File: src/rtl/rr_mux_arbiter4_if.sv
// Shared-channel bundle between four requesters, the arbiter and the downstream consumer.
interface rr_mux_arbiter4_if #(
    parameter int unsigned WIDTH = 8
);
    logic [3:0]         req;
    logic [4*WIDTH-1:0] in_data;
    logic               out_ready;
    logic [3:0]         grant;
    logic [1:0]         sel;
    logic               out_valid;
    logic [WIDTH-1:0]   out_data;
    logic [3:0]         ack;

    modport master (
        output req, in_data, out_ready,
        input  grant, sel, out_valid, out_data, ack
    );

    modport slave (
        input  req, in_data, out_ready,
        output grant, sel, out_valid, out_data, ack
    );
endinterface

File: src/rtl/rr_mux_arbiter4.sv
// Round-robin arbiter for four requesters sharing one output channel; each grant
// carries a bounded burst and is always followed by one idle bubble cycle.
module rr_mux_arbiter4 #(
    parameter int unsigned WIDTH    = 8,
    parameter int unsigned MAX_HOLD = 4
) (
    input  logic              clk,
    input  logic              reset,
    rr_mux_arbiter4_if.slave  bus
);
    localparam int unsigned CNT_W = 4;
    localparam logic [CNT_W-1:0] LAST_BEAT = CNT_W'(MAX_HOLD - 1);

    typedef enum logic {IDLE = 1'b0, BUSY = 1'b1} state_t;

    state_t             state_q, state_d;
    logic [1:0]         ptr_q, ptr_d;
    logic [1:0]         sel_q, sel_d;
    logic [CNT_W-1:0]   cnt_q, cnt_d;
    logic [3:0]         grant_q, grant_d;

    logic               found_c;
    logic [1:0]         pick_c;
    logic               out_valid_c;
    logic               xfer_c;
    logic [3:0]         ack_c;

    always_ff @(posedge clk) begin
        if (reset) begin
            state_q <= IDLE;
            ptr_q   <= 2'd0;
            sel_q   <= 2'd0;
            cnt_q   <= '0;
            grant_q <= 4'b0000;
        end else begin
            state_q <= state_d;
            ptr_q   <= ptr_d;
            sel_q   <= sel_d;
            cnt_q   <= cnt_d;
            grant_q <= grant_d;
        end
    end

    // Circular priority scan starting at ptr.
    always_comb begin
        found_c = 1'b0;
        pick_c  = ptr_q;
        for (int k = 0; k < 4; k++) begin
            if (!found_c && bus.req[2'(ptr_q + 2'(k))]) begin
                found_c = 1'b1;
                pick_c  = 2'(ptr_q + 2'(k));
            end
        end
    end

    always_comb begin
        state_d     = state_q;
        ptr_d       = ptr_q;
        sel_d       = sel_q;
        cnt_d       = cnt_q;
        grant_d     = grant_q;
        // Reset suppresses the handshake so a burst cut by reset never acks.
        out_valid_c = !reset && (state_q == BUSY) && bus.req[sel_q];
        xfer_c      = out_valid_c && bus.out_ready;
        ack_c       = xfer_c ? grant_q : 4'b0000;

        unique case (state_q)
            IDLE: begin
                if (found_c) begin
                    state_d = BUSY;
                    grant_d = 4'b0001 << pick_c;
                    sel_d   = pick_c;
                    cnt_d   = '0;
                end
            end
            BUSY: begin
                if (!bus.req[sel_q] || (xfer_c && (cnt_q == LAST_BEAT))) begin
                    state_d = IDLE;
                    grant_d = 4'b0000;
                    cnt_d   = '0;
                    ptr_d   = 2'(sel_q + 2'd1);
                end else if (xfer_c) begin
                    cnt_d = cnt_q + CNT_W'(1);
                end
            end
        endcase
    end

    assign bus.grant     = grant_q;
    assign bus.sel       = sel_q;
    assign bus.out_valid = out_valid_c;
    assign bus.ack       = ack_c;
    assign bus.out_data  = bus.in_data[32'(sel_q) * WIDTH +: WIDTH];
endmodule

File: src/flat_wrapper.sv
// flat-port wrapper written by rule: the top's interface ports become plain ports
module rr_mux_arbiter4_flat 
#(
    parameter int unsigned WIDTH    = 8,
    parameter int unsigned MAX_HOLD = 4
)
  (clk, reset, bus_req, bus_in_data, bus_out_ready, bus_grant, bus_sel, bus_out_valid, bus_out_data, bus_ack);
  rr_mux_arbiter4_if #(.WIDTH(WIDTH)) bus_i ();
  input  logic clk;
  input  logic reset;
  input wire logic [$bits(bus_i.req)-1:0] bus_req;
  input wire logic [$bits(bus_i.in_data)-1:0] bus_in_data;
  input wire logic [$bits(bus_i.out_ready)-1:0] bus_out_ready;
  output wire logic [$bits(bus_i.grant)-1:0] bus_grant;
  output wire logic [$bits(bus_i.sel)-1:0] bus_sel;
  output wire logic [$bits(bus_i.out_valid)-1:0] bus_out_valid;
  output wire logic [$bits(bus_i.out_data)-1:0] bus_out_data;
  output wire logic [$bits(bus_i.ack)-1:0] bus_ack;
  assign bus_i.req = bus_req;
  assign bus_i.in_data = bus_in_data;
  assign bus_i.out_ready = bus_out_ready;
  assign bus_grant = bus_i.grant;
  assign bus_sel = bus_i.sel;
  assign bus_out_valid = bus_i.out_valid;
  assign bus_out_data = bus_i.out_data;
  assign bus_ack = bus_i.ack;
  rr_mux_arbiter4 #(.WIDTH(WIDTH), .MAX_HOLD(MAX_HOLD)) u_core (.clk(clk), .reset(reset), .bus(bus_i));
endmodule
File: config.mk
export PLATFORM = ihp-sg13g2
export DESIGN_NAME = rr_mux_arbiter4_flat
export DESIGN_NICKNAME = d
export VERILOG_FILES = /design/src/rtl/rr_mux_arbiter4_if.sv /design/src/rtl/rr_mux_arbiter4.sv /design/src/flat_wrapper.sv
export SDC_FILE = /design/constraint.sdc
export NUM_CORES = 1
export LEC_CHECK = 0
export BUFFER_PORTS_ARGS = -buffer_cell sg13g2_buf_2
export CAP_MARGIN = 20
export CORE_MARGIN = 20
export CORE_UTILIZATION = 35
export DETAILED_ROUTE_END_ITERATION = 6
export HOLD_SLACK_MARGIN = 0.02
export PLACE_DENSITY = 0.66
export REMOVE_ABC_BUFFERS = 1
export SYNTH_ARGS = -nofsm -noshare
export SYNTH_HDL_FRONTEND = slang
export SYNTH_SLANG_ARGS = --single-unit
File: constraint.sdc
create_clock -name clk -period 1.6 [get_ports clk]
set_clock_uncertainty 0.2 [all_clocks]
set_input_delay 0.32 -clock clk [delete_from_list [all_inputs] [get_ports clk]]
set_output_delay 0.32 -clock clk [all_outputs]
set_load 0.1 [all_outputs]
======== Word-level counts from Yosys, hierarchy flattened ========
Cells that the tools add are included.
storage, ports and cells
  flip-flop bits (word level) ............. 13
  input bits .............................. 39
  output and inout bits ................... 19
  word-level logic and storage cells ...... 67
cells by class
  $add $sub $neg .......................... 5
  magnitude comparators ................... 5
  eq/ne operators ......................... 4
  shift-type cells ........................ 2
  multiplexer cells ....................... 28
  bitwise logic cells ..................... 1
  reductions and logical operators ........ 17
operators with widths
  operator               count
  $shiftx A32 B6 Y8      1
  $mux W4                6
  $pmux W4 S2            2
  $lt A2 B3 Y1 const B   5
  $mux W1                11
  $bmux W1 S2            5
  $reduce_and A2 Y1      4
  $logic_and A1 B1 Y1    7
  $mux W2                3
  $logic_not A1 Y1       5
  $add A2 B1 Y2 const B  2
  $add A2 B2 Y2 const B  2
  $add A4 B1 Y4 const B  1
  $eq A4 B2 Y1 const B   1
  $shl A1 B2 Y4 const A  1
  $ne A3 B3 Y1 const B   1
  $ne A2 B1 Y1 const B   1
  $ne A2 B2 Y1 const B   1
  $pmux W1 S2            1
  $logic_or A1 B1 Y1     1
  $not A1 Y1             1

======== Depth between registers and ports, before layout ========
Gate-level depths: netlist of run 1.
  depth in word-level cells ............... 15
  gate-level depth with buffers ........... 8
  gate-level depth less buffers ........... 5

======== Worst setup path before layout of run 1 ========
Ideal clock, no wire load.
  kind .................................... reg2out
  start point ............................. register u_core.sel_q[0] (netlist: u_core.bus.sel[0])
  end point ............................... output bus_out_valid
  arrival ................................. 1.478 ns
  required time ........................... 1.080 ns
  setup slack ............................. -0.398 ns
  cell stages (with the launch flop) ...... 6
  path buffers ............................ 2
  cell sequence ........................... dfrbpq_1 > buf_2 > and2_1 > a22oi_1 > buf_4 > nor2_1
on the way
  longest elaborated chain between the ends .. 3
RTL lines
  what                           RTL line               RTL
  start, declared                rr_mux_arbiter4.sv:18  logic [1:0] sel_q, sel_d;
  start signal, assigned         rr_mux_arbiter4.sv:38  sel_q <= sel_d;
  $bmux W1 S2                    rr_mux_arbiter4.sv:63  out_valid_c = !reset && (state_q == BUSY) && bus.req[sel_q];
  $mux W1 (not written as such)  rr_mux_arbiter4.sv:63
  $logic_and A1 B1 Y1            rr_mux_arbiter4.sv:63
  end, declared                  flat_wrapper.sv:16     output wire logic [$bits(bus_i.out_valid)-1:0] bus_out_valid;
No other way between the ends. The select of a mux whose other input is x is not followed.

======== Final worst setup path of run 1 ========
  start point ............................. register u_core.sel_q[0] (netlist: u_core.bus.sel[0])
  end point ............................... output bus_out_data[6]
on the way
  longest elaborated chain between the ends .. 1
RTL lines
  what               RTL line               RTL
  $shiftx A32 B6 Y8  rr_mux_arbiter4.sv:93  assign bus.out_data = bus.in_data[32'(sel_q) * WIDTH +: WIDTH];
  end, declared      flat_wrapper.sv:17     output wire logic [$bits(bus_i.out_data)-1:0] bus_out_data;
No other way between the ends.

==> out/metrics.yaml, run 1 <==
outcome:
  status: "completed"
global_routing:
  grt_pass1_wl_mm: 7.52
  grt_max_degree: 9
  antenna_found_initial: 0
  grt.overflow.total: 0
  grt.total_usage_pct: 5.46
  grt_pass1_vias: 1078
critical_path:
  critPathTopFamily: "buffers and inverters"
  cp-start-kind: "register"
  r2r_setup_slack_ps: 150
  cp_cell_sequence: "buf_4, mux4_1, buf_2"
  rr_worst_depth: 7
  slowest_stage: "mux4_1"
  reg2reg_to: "u_core.bus.grant[3]$_SDFFE_PP0P_"
  critPathBufInv: 2
  critPathKind: "register to output pin"
  end_kind: "output pin"
  regToRegStartpoint: "u_core.bus.sel[1]$_SDFFE_PP0P_"
  arrival_ps: 1020
  critPathMaxStageDelay_ps: 250
  crit_fanout: 8
  cp.required_ps: 1080
finish:
  fin_nets: 245
  areaGrowthSynthToFinish_pct: 65.1
  fin_util_pct: 62.1
  drive_gt1_share_pct: 37.1
  antenna_cells: 0
  fin_area_um2: 3040
sta:
  final_max_slew_viol_count: 0
  hold_violations: 0
  period_share_pct: 96.4
  worstMarginPinSlew_ps: 266
  slew_headroom_pct: 89.4
  fin_crit_ps: 1540
  layout_setup_ws_ps: 56.9
  drv_fanout: 0
  rsz0062_at_grt: "yes"
  setup_viol: 0
  max_freq_ghz: 0.648
worst_hold_path:
  min_path_cells: 2
  holdCritStartpoint: "u_core.bus.grant[0]$_SDFFE_PP0P_"
  min_path_type: "register to register"
  hold_end: "u_core.bus.grant[0]$_SDFFE_PP0P_"
detailed_routing:
  dr.first_iter.drc_count: 51
  post_drt_wl_per_cell_um: 24.7
  vias: 1073
  dr.pass1.iters: 4
  drc: 0
  via_per_inst: 5.23
  ant_nets: 0
  wl_mm: 5.07
synthesis:
  yosysTopAreaCellShare_pct: 34.6
  ys_warn_count: 1
  yosys.area.top_type: "dfrbpq_1"
  synth.distinct_cells: 31
  synth_common_cells: "dfrbpq_1, o21ai_1, a21oi_1, nor2_1, mux4_1"
  synth.avg_cell_area_um2: 16.0
  ys_ff_latch: 13
  syn_inst: 115
  yosys_most_used_dff: "dfrbpq_1"
  synth_area_leaders: "dfrbpq_1, mux4_1, o21ai_1, a21oi_1, nor2_1"
  netlist_area_um2: 1840
  synth-seq-area-share_pct: 34.6
pwr:
  swShare_pct: 30.9
  p_leak_nw: 144
  clockPowerShare_pct: 13.0
  p_per_area_nw_per_um2: 355
  combPwrFrac_pct: 42.5
  netSwitchingPower_w: 0.000333
  ir_drop_v: 0.00175
  power.internal_w: 0.000745
  power_frac_seq_pct: 44.5
floorplan:
  die_y_um: 113
  tapCellCount: 0
  core_area_um2: 4900
  die_w_um: 113
  die_area_um2: 12700
  rows: 18
  initial_core_util_pct: 37.6
  num_io_pins: 58
clock_network:
  clock_path_buffers: 2
  tritoncts: "built"
  cts_root_buf: "buf_4"
  insertion_delay_ps: 170
  cts.clk_slew.worst_paths_ps: 50
  cts_buffers: 3
  htree_levels: 1
  clock-sinks: 13
  cts_hold_buf: 0
placement:
  finalWeightedCongestion: 0.570
  dpl-instance-area_um2: 2920
  place.port_buffers: 57
  dpl_worst_slack_ps: 28.7
  hpwl_mm: 4.45
run:
  maxCapViolCount: 0
-- power groups by stage --
stage          logic (W)  registers (W)  clock network [W]
2_1_floorplan   0.000213       0.000532                  0
3_3_place_gp    0.000439       0.000484                  0
3_5_place_dp    0.000447       0.000484                  0
4_1_cts         0.000452       0.000479           0.000148
5_1_grt         0.000477       0.000482           0.000157
6_report        0.000459       0.000480           0.000140
-- layer usage --
metal   GRT usage, %  up-vias  wire (um)
Metal4             0        0         66
Metal3          8.74       20       2430
Metal5             0        -          0
Metal1             -      589          -
Metal2          13.7      464       2570
-- state kept, by name, summed over array words and instances (netlist names) --
| register | flops |
|---|---|
| u_core.bus.grant | 4 |
| u_core.cnt_q | 4 |
| u_core.bus.sel | 2 |
| u_core.ptr_q | 2 |
| u_core.state_q | 1 |
-- worst max path at each step --
stage                                         from         endpoint  depth (start not counted)
floorplan           u_core.bus.sel[0]$_SDFFE_PP0P_    bus_out_valid                          3
global placement                        bus_req[0]       bus_ack[0]                          6
detailed placement                      bus_req[0]       bus_ack[1]                          6
CTS                 u_core.bus.sel[1]$_SDFFE_PP0P_    bus_out_valid                          5
global route        u_core.bus.sel[1]$_SDFFE_PP0P_       bus_ack[1]                          5
finish              u_core.bus.sel[0]$_SDFFE_PP0P_  bus_out_data[6]                          3
-- stage by stage --
step | hold WS [ps] | TNS [ps] | power (W) | std cells
finish | 116 | 0 | 0.00108 | 205
global route | 142 | 0 | 0.00112 | 205
CTS | 121 | 0 | 0.00108 | 201
detailed placement | 105 | 0 | 0.000932 | 197
global placement | 97.8 | 0 | 0.000923 | 197
floorplan | 106 | -6100 | 0.000745 | 122
-- cell usage in the layout, fill, tap and decap left out, types with 2 or more instances in the layout --
master    synthesis  routed
buf_2             2      48
buf_1             1      18
o21ai_1          13      13
tiehi             1      13
a21oi_1          12      12
nor2_1           11      11
buf_16            0      11
dfrbpq_1         13      11
mux4_1            8       8
inv_1             7       8
nand2b_1          7       7
nand2_1           6       6
and2_2            0       4
buf_4             2       4
nor2b_1           4       3
xor2_1            3       3
mux2_1            2       2
nor2b_2           1       2
nand3_1           2       2
xnor2_1           2       2
nand3b_1          2       2
dfrbpq_2          0       2
-- worst min-delay path, cell delays in order, from the launching register on --
cell	delay [ps]
dfrbpq_1	190
inv_1	40
o21ai_1	60
-- cell families after synthesis --
kind of cell	Yosys count	share of synthesized area, %
buf+inv	13	5.42
flops	13	34.6
compound gates	28	14.4
xor+xnor	5	3.94
simple gates	44	21.7
other cells	1	0.394
mux	11	19.6
-- area by class of cell --
| type | instances | area [um^2] |
|---|---|---|
| Fill cell | 260 | 1860 |
| Multi-Input combinational cell | 88 | 1110 |
| Timing Repair Buffer | 79 | 1100 |
| Sequential cell | 13 | 640 |
| Tie cell | 13 | 94.3 |
| Inverter | 8 | 45.4 |
| Clock buffer | 3 | 43.5 |
| Clock inverter | 1 | 5.44 |
-- what timing repair did --
item	4_1_cts	5_1_grt
setup buffers	0	4
endpoints found under the hold margin	0	0
gates resized for setup	6	6
setup endpoints to repair	11	8
pin swaps	0	2
No activity file was read; power rests on OpenSTA's default activity.
==> inputs of run 2 (changes only) <==
CORE_UTILIZATION = 47   (was 35)
PLACE_DENSITY = 0.84   (was 0.66)
RECOVER_POWER = 25   (was unset)
==> run 2 against run 1 <==
- clock-buffer cell count did not move
- first-iteration DRC count rose by 43%
- routed wire length increased by 0.20%
- critical endpoint is now bus_out_data[3]
- non-clock buffer count fell by 5
- total power down 8.9%
- sequential share of layout area is 1.7 points higher
- global-route usage rose by 1.2 points
- clock power is 24% lower
- flip-flop and latch count did not move
- cell area down 7.0%
- final cell count is 2.4% lower
==> out/metrics.yaml, run 2 (synthesis results as in run 1) <==
outcome:
  status: "completed"  # unchanged
clock_network:
  tritoncts: "built"  # unchanged
  cts_hold_buf: 0  # unchanged
  clock-sinks: 13  # unchanged
  htree_levels: 1  # unchanged
  cts_root_buf: "buf_2"  # was buf_4
  cts.clk_slew.worst_paths_ps: 80  # was 50 ps
  cts_buffers: 3  # unchanged
  insertion_delay_ps: 180  # was 170 ps
  clock_path_buffers: 2  # unchanged
placement:
  dpl_worst_slack_ps: 7.41  # was 28.7 ps
  hpwl_mm: 4.37  # was 4.45 mm
  finalWeightedCongestion: 0.615  # was 0.570
  dpl-instance-area_um2: 2770  # was 2920 um^2
  place.port_buffers: 57  # unchanged
sta:
  fin_crit_ps: 1540  # about the same
  worstMarginPinSlew_ps: 431  # was 266 ps
  slew_headroom_pct: 82.8  # was 89.4%
  hold_ws_ps: 121  # was 116 ps
  layout_setup_ws_ps: 62.5  # was 56.9 ps
  drv_fanout: 0  # unchanged
  rsz0062_at_grt: "yes"  # unchanged
  setup_viol: 0  # unchanged
  max_freq_ghz: 0.650  # was 0.648 GHz
  hold_violations: 0  # unchanged
  final_max_slew_viol_count: 0  # unchanged
  setup_tns_ps: 0  # unchanged
  period_share_pct: 96.1  # was 96.4%
floorplan:
  die_y_um: 103  # was 113 um
  tapCellCount: 0  # unchanged
  initial_core_util_pct: 52.1  # was 37.6%
  die_w_um: 103  # was 113 um
  num_io_pins: 58  # unchanged
  core_area_um2: 3540  # was 4900 um^2
  die_area_um2: 10500  # was 12700 um^2
  rows: 15  # was 18
global_routing:
  grt_pass1_vias: 1092  # was 1078
  grt_max_degree: 9  # unchanged
  grt.total_usage_pct: 6.69  # was 5.46%
  grt_pass1_wl_mm: 7.68  # was 7.52 mm
  antenna_found_initial: 0  # unchanged
  grt.overflow.total: 0  # unchanged
detailed_routing:
  wl_mm: 5.08  # was 5.07 mm
  drc: 0  # unchanged
  wl_metal4_um: 327  # was 66 um
  post_drt_wl_per_cell_um: 25.4  # was 24.7 um
  top_layer: "Metal5"  # was Metal4
  via_per_inst: 5.77  # was 5.23
  wl_metal3_mm: 2.35  # was 2.43 mm
  metal2_length_mm: 2.40  # was 2.57 mm
  dr.first_iter.drc_count: 73  # was 51
  dr.pass1.iters: 4  # unchanged
  ant_nets: 0  # unchanged
  vias: 1153  # was 1073
critical_path:
  cp_cell_sequence: "buf_1, mux4_1, buf_2"  # was buf_4, mux4_1, buf_2
  critPathKind: "register to output pin"  # unchanged
  cp.required_ps: 1080  # about the same
  critPathMaxStageDelay_ps: 220  # was 250 ps
  crit_fanout: 8  # unchanged
  cp-start-kind: "register"  # unchanged
  end_kind: "output pin"  # unchanged
  slowest_stage: "dfrbpq_2"  # was mux4_1
  arrival_ps: 1020  # about the same
finish:
  mostFrequentLayoutCells: "buf_2, buf_1, o21ai_1, tiehi, a21oi_1"  # unchanged
  fillers: 135  # was 260
  areaGrowthSynthToFinish_pct: 53.5  # was 65.1%
  antenna_cells: 0  # unchanged
  final_common_cell: "buf_2"  # unchanged
  fin_area_um2: 2830  # was 3040 um^2
  drive_gt1_share_pct: 37.0  # was 37.1%
  fin_nets: 240  # was 245
pwr:
  p_per_area_nw_per_um2: 347  # was 355 nW/um^2
  ir_drop_v: 0.00369  # was 0.00175 V
  p_leak_nw: 73.4  # was 144 nW
run:
  maxCapViolCount: 0  # unchanged
worst_hold_path:
  min_path_type: "register to register"  # unchanged
[run 2: cell count changes in the layout (fill, tap and decap cells not counted), sizes merged]
cell	before	now
buf	82	77
[run 2: path summary, 6_finish.rpt]
kind / startpoint / end / slack, ps / cells past startpoint
worst max-delay path: u_core.bus.sel[1]$_SDFFE_PP0P_ / bus_out_data[3] / 60 / 3
worst min register to register: u_core.bus.grant[3]$_SDFFE_PP0P_ / u_core.bus.grant[3]$_SDFFE_PP0P_ / 120 / 2
worst max register to register: u_core.bus.sel[1]$_SDFFE_PP0P_ / u_core.bus.grant[0]$_SDFFE_PP0P_ / 130 / 7
worst min-delay path: u_core.bus.grant[3]$_SDFFE_PP0P_ / u_core.bus.grant[3]$_SDFFE_PP0P_ / 120 / 2
[run 2: cell type report]
class / instances / area, um^2 / area share (%)
clock buffer: 3 / 27.2 / 0.963
clock inverter: 1 / 5.44 / 0.193
inverter: 8 / 45.4 / 1.60
multi-input combinational: 88 / 1100 / 39.0
sequential: 13 / 642 / 22.7
tie: 13 / 94.3 / 3.34
timing repair buffer: 74 / 909 / 32.2
[run 2: what timing repair did]
action / 4_1_cts / 5_1_grt
endpoints found under the setup margin: 6 / 11
resized for setup: 6 / 5
pin swaps: 1 / 5
setup buffers: 1 / 1
[run 2: per-layer routing]
| layer | vias to the layer above | track usage [%] |
|---|---|---|
| Metal5 | - | 0 |
| Metal4 | 2 | 0 |
| Metal3 | 58 | 10.2 |
| Metal2 | 512 | 17.5 |
| Metal1 | 581 | - |
[run 2: worst max-delay path: cells and delay by family, from the launching register on]
kind	cells	cell delay, ps
buffers and inverters	2	420
DFF	1	220
muxes	1	190
[run 2: report_power, final]
| part | internal, W | switching (W) |
|---|---|---|
| Combinational | 0.000156 | 0.000240 |
| Clock | 0.0000396 | 0.0000664 |
| Sequential | 0.000464 | 0.0000162 |
| Total | 0.000659 | 0.000323 |
[run 2: per-stage QoR]
step	total power, W	utilization (%)	std cells
floorplan	0.000745	-	122
global placement	0.000864	78.4	194
detailed placement	0.000876	78.4	194
CTS	0.000983	79.9	199
global route	0.00102	79.9	200
finish	0.000982	79.9	200
==> inputs of run 3 (changes only) <==
PLACE_DENSITY = 0.76   (was 0.84)
==> run 3 against run 2 <==
- register-to-register slack barely moved
- utilization increased by 1.8 points
- cell area is 2.2% higher
- clock-buffer cell count did not move
- final cell count increased by 2.5%
- sequential power about the same
- combinational power rose by 3%
- setup slack got worse by 0.84 ps
- sequential share of layout area shrank 0.50 points
- first-iteration DRC count up 49%
- largest cell class unchanged
==> out/metrics.yaml, run 3 (synthesis results as in run 1) <==
sta:
  final_max_slew_viol_count: 0  # unchanged
  period_share_pct: 96.1  # about the same
  layout_setup_ws_ps: 61.6  # was 62.5 ps
  drv_fanout: 0  # unchanged
  fin_crit_ps: 1540  # about the same
  rsz0062_at_grt: "yes"  # unchanged
  setup_viol: 0  # unchanged
  hold_ws_ps: 120  # was 121 ps
  hold_violations: 0  # unchanged
  slew_headroom_pct: 82.7  # was 82.8%
  worstMarginPinSlew_ps: 435  # was 431 ps
  max_freq_ghz: 0.650  # about the same
pwr:
  p_per_area_nw_per_um2: 344  # was 347 nW/um^2
  ir_drop_v: 0.00215  # was 0.00369 V
  p_leak_nw: 70.9  # was 73.4 nW
  finalPower_w: 0.000993  # was 0.000982 W
critical_path:
  cp_cell_sequence: "mux2_2, a22oi_1, nor2b_2, and2_2, buf_16"  # was buf_1, mux4_1, buf_2
  arrival_ps: 1020  # about the same
  regToRegStartpoint: "u_core.bus.sel[1]$_SDFFE_PP0P_"  # unchanged
  critPathTopFamily: "flip-flops"  # was buffers and inverters
  reg2reg_to: "u_core.bus.grant[1]$_SDFFE_PP0P_"  # was u_core.bus.grant[0]$_SDFFE_PP0P_
  critPathKind: "register to output pin"  # unchanged
  r2r_setup_slack_ps: 120  # was 130 ps
  end_kind: "output pin"  # unchanged
  cp.depth: 5  # was 3
  cp-start-kind: "register"  # unchanged
  critPathBufInv: 1  # was 2
  critPathMaxStageDelay_ps: 230  # was 220 ps
  cp.required_ps: 1080  # about the same
  slowest_stage: "dfrbpq_2"  # unchanged
  rr_worst_depth: 7  # unchanged
  crit_fanout: 4  # was 8
global_routing:
  grtUsagemetal2_pct: 16.9  # was 17.5%
  metal3_usage_pct: 10.3  # was 10.2%
  grt_pass1_wl_mm: 7.75  # was 7.68 mm
  antenna_found_initial: 0  # unchanged
  grt.total_usage_pct: 6.58  # was 6.69%
  globalRoutemetal4Util_pct: 0  # unchanged
  grt_pass1_vias: 1115  # was 1092
  grt.overflow.total: 0  # unchanged
  grt_max_degree: 9  # unchanged
  top_usage_layer: "Metal2"  # unchanged
clock_network:
  insertion_delay_ps: 170  # was 180 ps
  cts_root_buf: "buf_2"  # unchanged
  clock_path_buffers: 2  # unchanged
  tritoncts: "built"  # unchanged
  cts_buffers: 3  # unchanged
  cts.clk_slew.worst_paths_ps: 80  # about the same
  clock-sinks: 13  # unchanged
  htree_levels: 1  # unchanged
  cts_hold_buf: 0  # unchanged
detailed_routing:
  metal2_length_mm: 2.61  # was 2.40 mm
  wl_metal4_um: 180  # was 327 um
  ant_nets: 0  # unchanged
  dr.first_iter.drc_count: 109  # was 73
  drc: 0  # unchanged
  dr.pass1.iters: 4  # unchanged
  vias: 1160  # was 1153
  wl_metal3_mm: 2.44  # was 2.35 mm
  post_drt_wl_per_cell_um: 25.5  # was 25.4 um
  via_per_inst: 5.66  # was 5.77
  wl_mm: 5.23  # was 5.08 mm
finish:
  antenna_cells: 0  # unchanged
  final_common_cell: "buf_2"  # unchanged
  drive_gt1_share_pct: 35.1  # was 37.0%
  areaGrowthSynthToFinish_pct: 56.9  # was 53.5%
  fin_nets: 245  # was 240
  mostFrequentLayoutCells: "buf_2, buf_1, o21ai_1, tiehi, a21oi_1"  # unchanged
  fin_area_um2: 2890  # was 2830 um^2
worst_hold_path:
  min_path_type: "register to register"  # unchanged
  hold_end: "u_core.bus.grant[2]$_SDFFE_PP0P_"  # was u_core.bus.grant[3]$_SDFFE_PP0P_
  holdCritStartpoint: "u_core.bus.grant[2]$_SDFFE_PP0P_"  # was u_core.bus.grant[3]$_SDFFE_PP0P_
  min_path_cells: 2  # unchanged
floorplan:
  die_y_um: 103  # unchanged
  die_w_um: 103  # unchanged
  num_io_pins: 58  # unchanged
  core_area_um2: 3540  # unchanged
  initial_core_util_pct: 52.1  # unchanged
  rows: 15  # unchanged
  tapCellCount: 0  # unchanged
  die_area_um2: 10500  # unchanged
placement:
  dpl_worst_slack_ps: 29.1  # was 7.41 ps
  place.port_buffers: 57  # unchanged
  finalWeightedCongestion: 0.623  # was 0.615
  hpwl_mm: 4.34  # was 4.37 mm
  dpl-instance-area_um2: 2760  # was 2770 um^2
outcome:
  status: "completed"  # unchanged
run:
  maxCapViolCount: 0  # unchanged
==> run 3: metrics by stage <==
stage | utilization [%] | cells | setup TNS, ps
after detailed placement | 78.1 | 195 | 0
after CTS | 79.7 | 200 | 0
after global placement | 78.1 | 195 | 0
after floorplan | - | 122 | -6100
after global routing | 81.7 | 205 | -79.5
final | 81.7 | 205 | 0
==> run 3: final cells by class <==
type / instances / area (um^2)
inverter: 8 / 45.4
clock inverter: 1 / 5.44
timing repair buffer: 79 / 967
multi-input combinational: 88 / 1110
fill: 128 / 648
clock buffer: 3 / 27.2
tie: 13 / 94.3
sequential: 13 / 642
==> run 3: tightest hold or removal path, cell delays in order (launching register included) <==
cell and delay [ps]:
dfrbpq_1 200, inv_1 40, o21ai_1 50
==> run 3: report_power, final <==
part           internal, W  total [W]  switching (W)
Sequential        0.000463   0.000478      0.0000144
Clock            0.0000397   0.000106      0.0000665
Combinational     0.000166   0.000409       0.000243
==> run 3: worst max-delay path by stage <==
stage,from,end,slack (ps)
after floorplan,u_core.bus.sel[0]$_SDFFE_PP0P_,bus_out_valid,-640
after global placement,bus_req[0],bus_ack[2],60
after detailed placement,bus_req[0],bus_ack[3],30
after CTS,u_core.bus.sel[1]$_SDFFE_PP0P_,bus_ack[3],10
after global routing,u_core.bus.sel[1]$_SDFFE_PP0P_,bus_out_data[0],-20
final,u_core.bus.sel[1]$_SDFFE_PP0P_,bus_ack[3],60
==> run 3: metal layers <==
layer   vias up  share of wire, %
Metal1      587                 -
Metal2      529                50
Metal3       44                47
Metal4        0               3.4
Metal5        -                 0
==> run 3: repair_timing <==
| item | in CTS | in global routing |
|---|---|---|
| setup endpoints to repair | 13 | 13 |
| setup buffers | 1 | 5 |
| resized for setup | 9 | 11 |
| pin swaps | 1 | 5 |
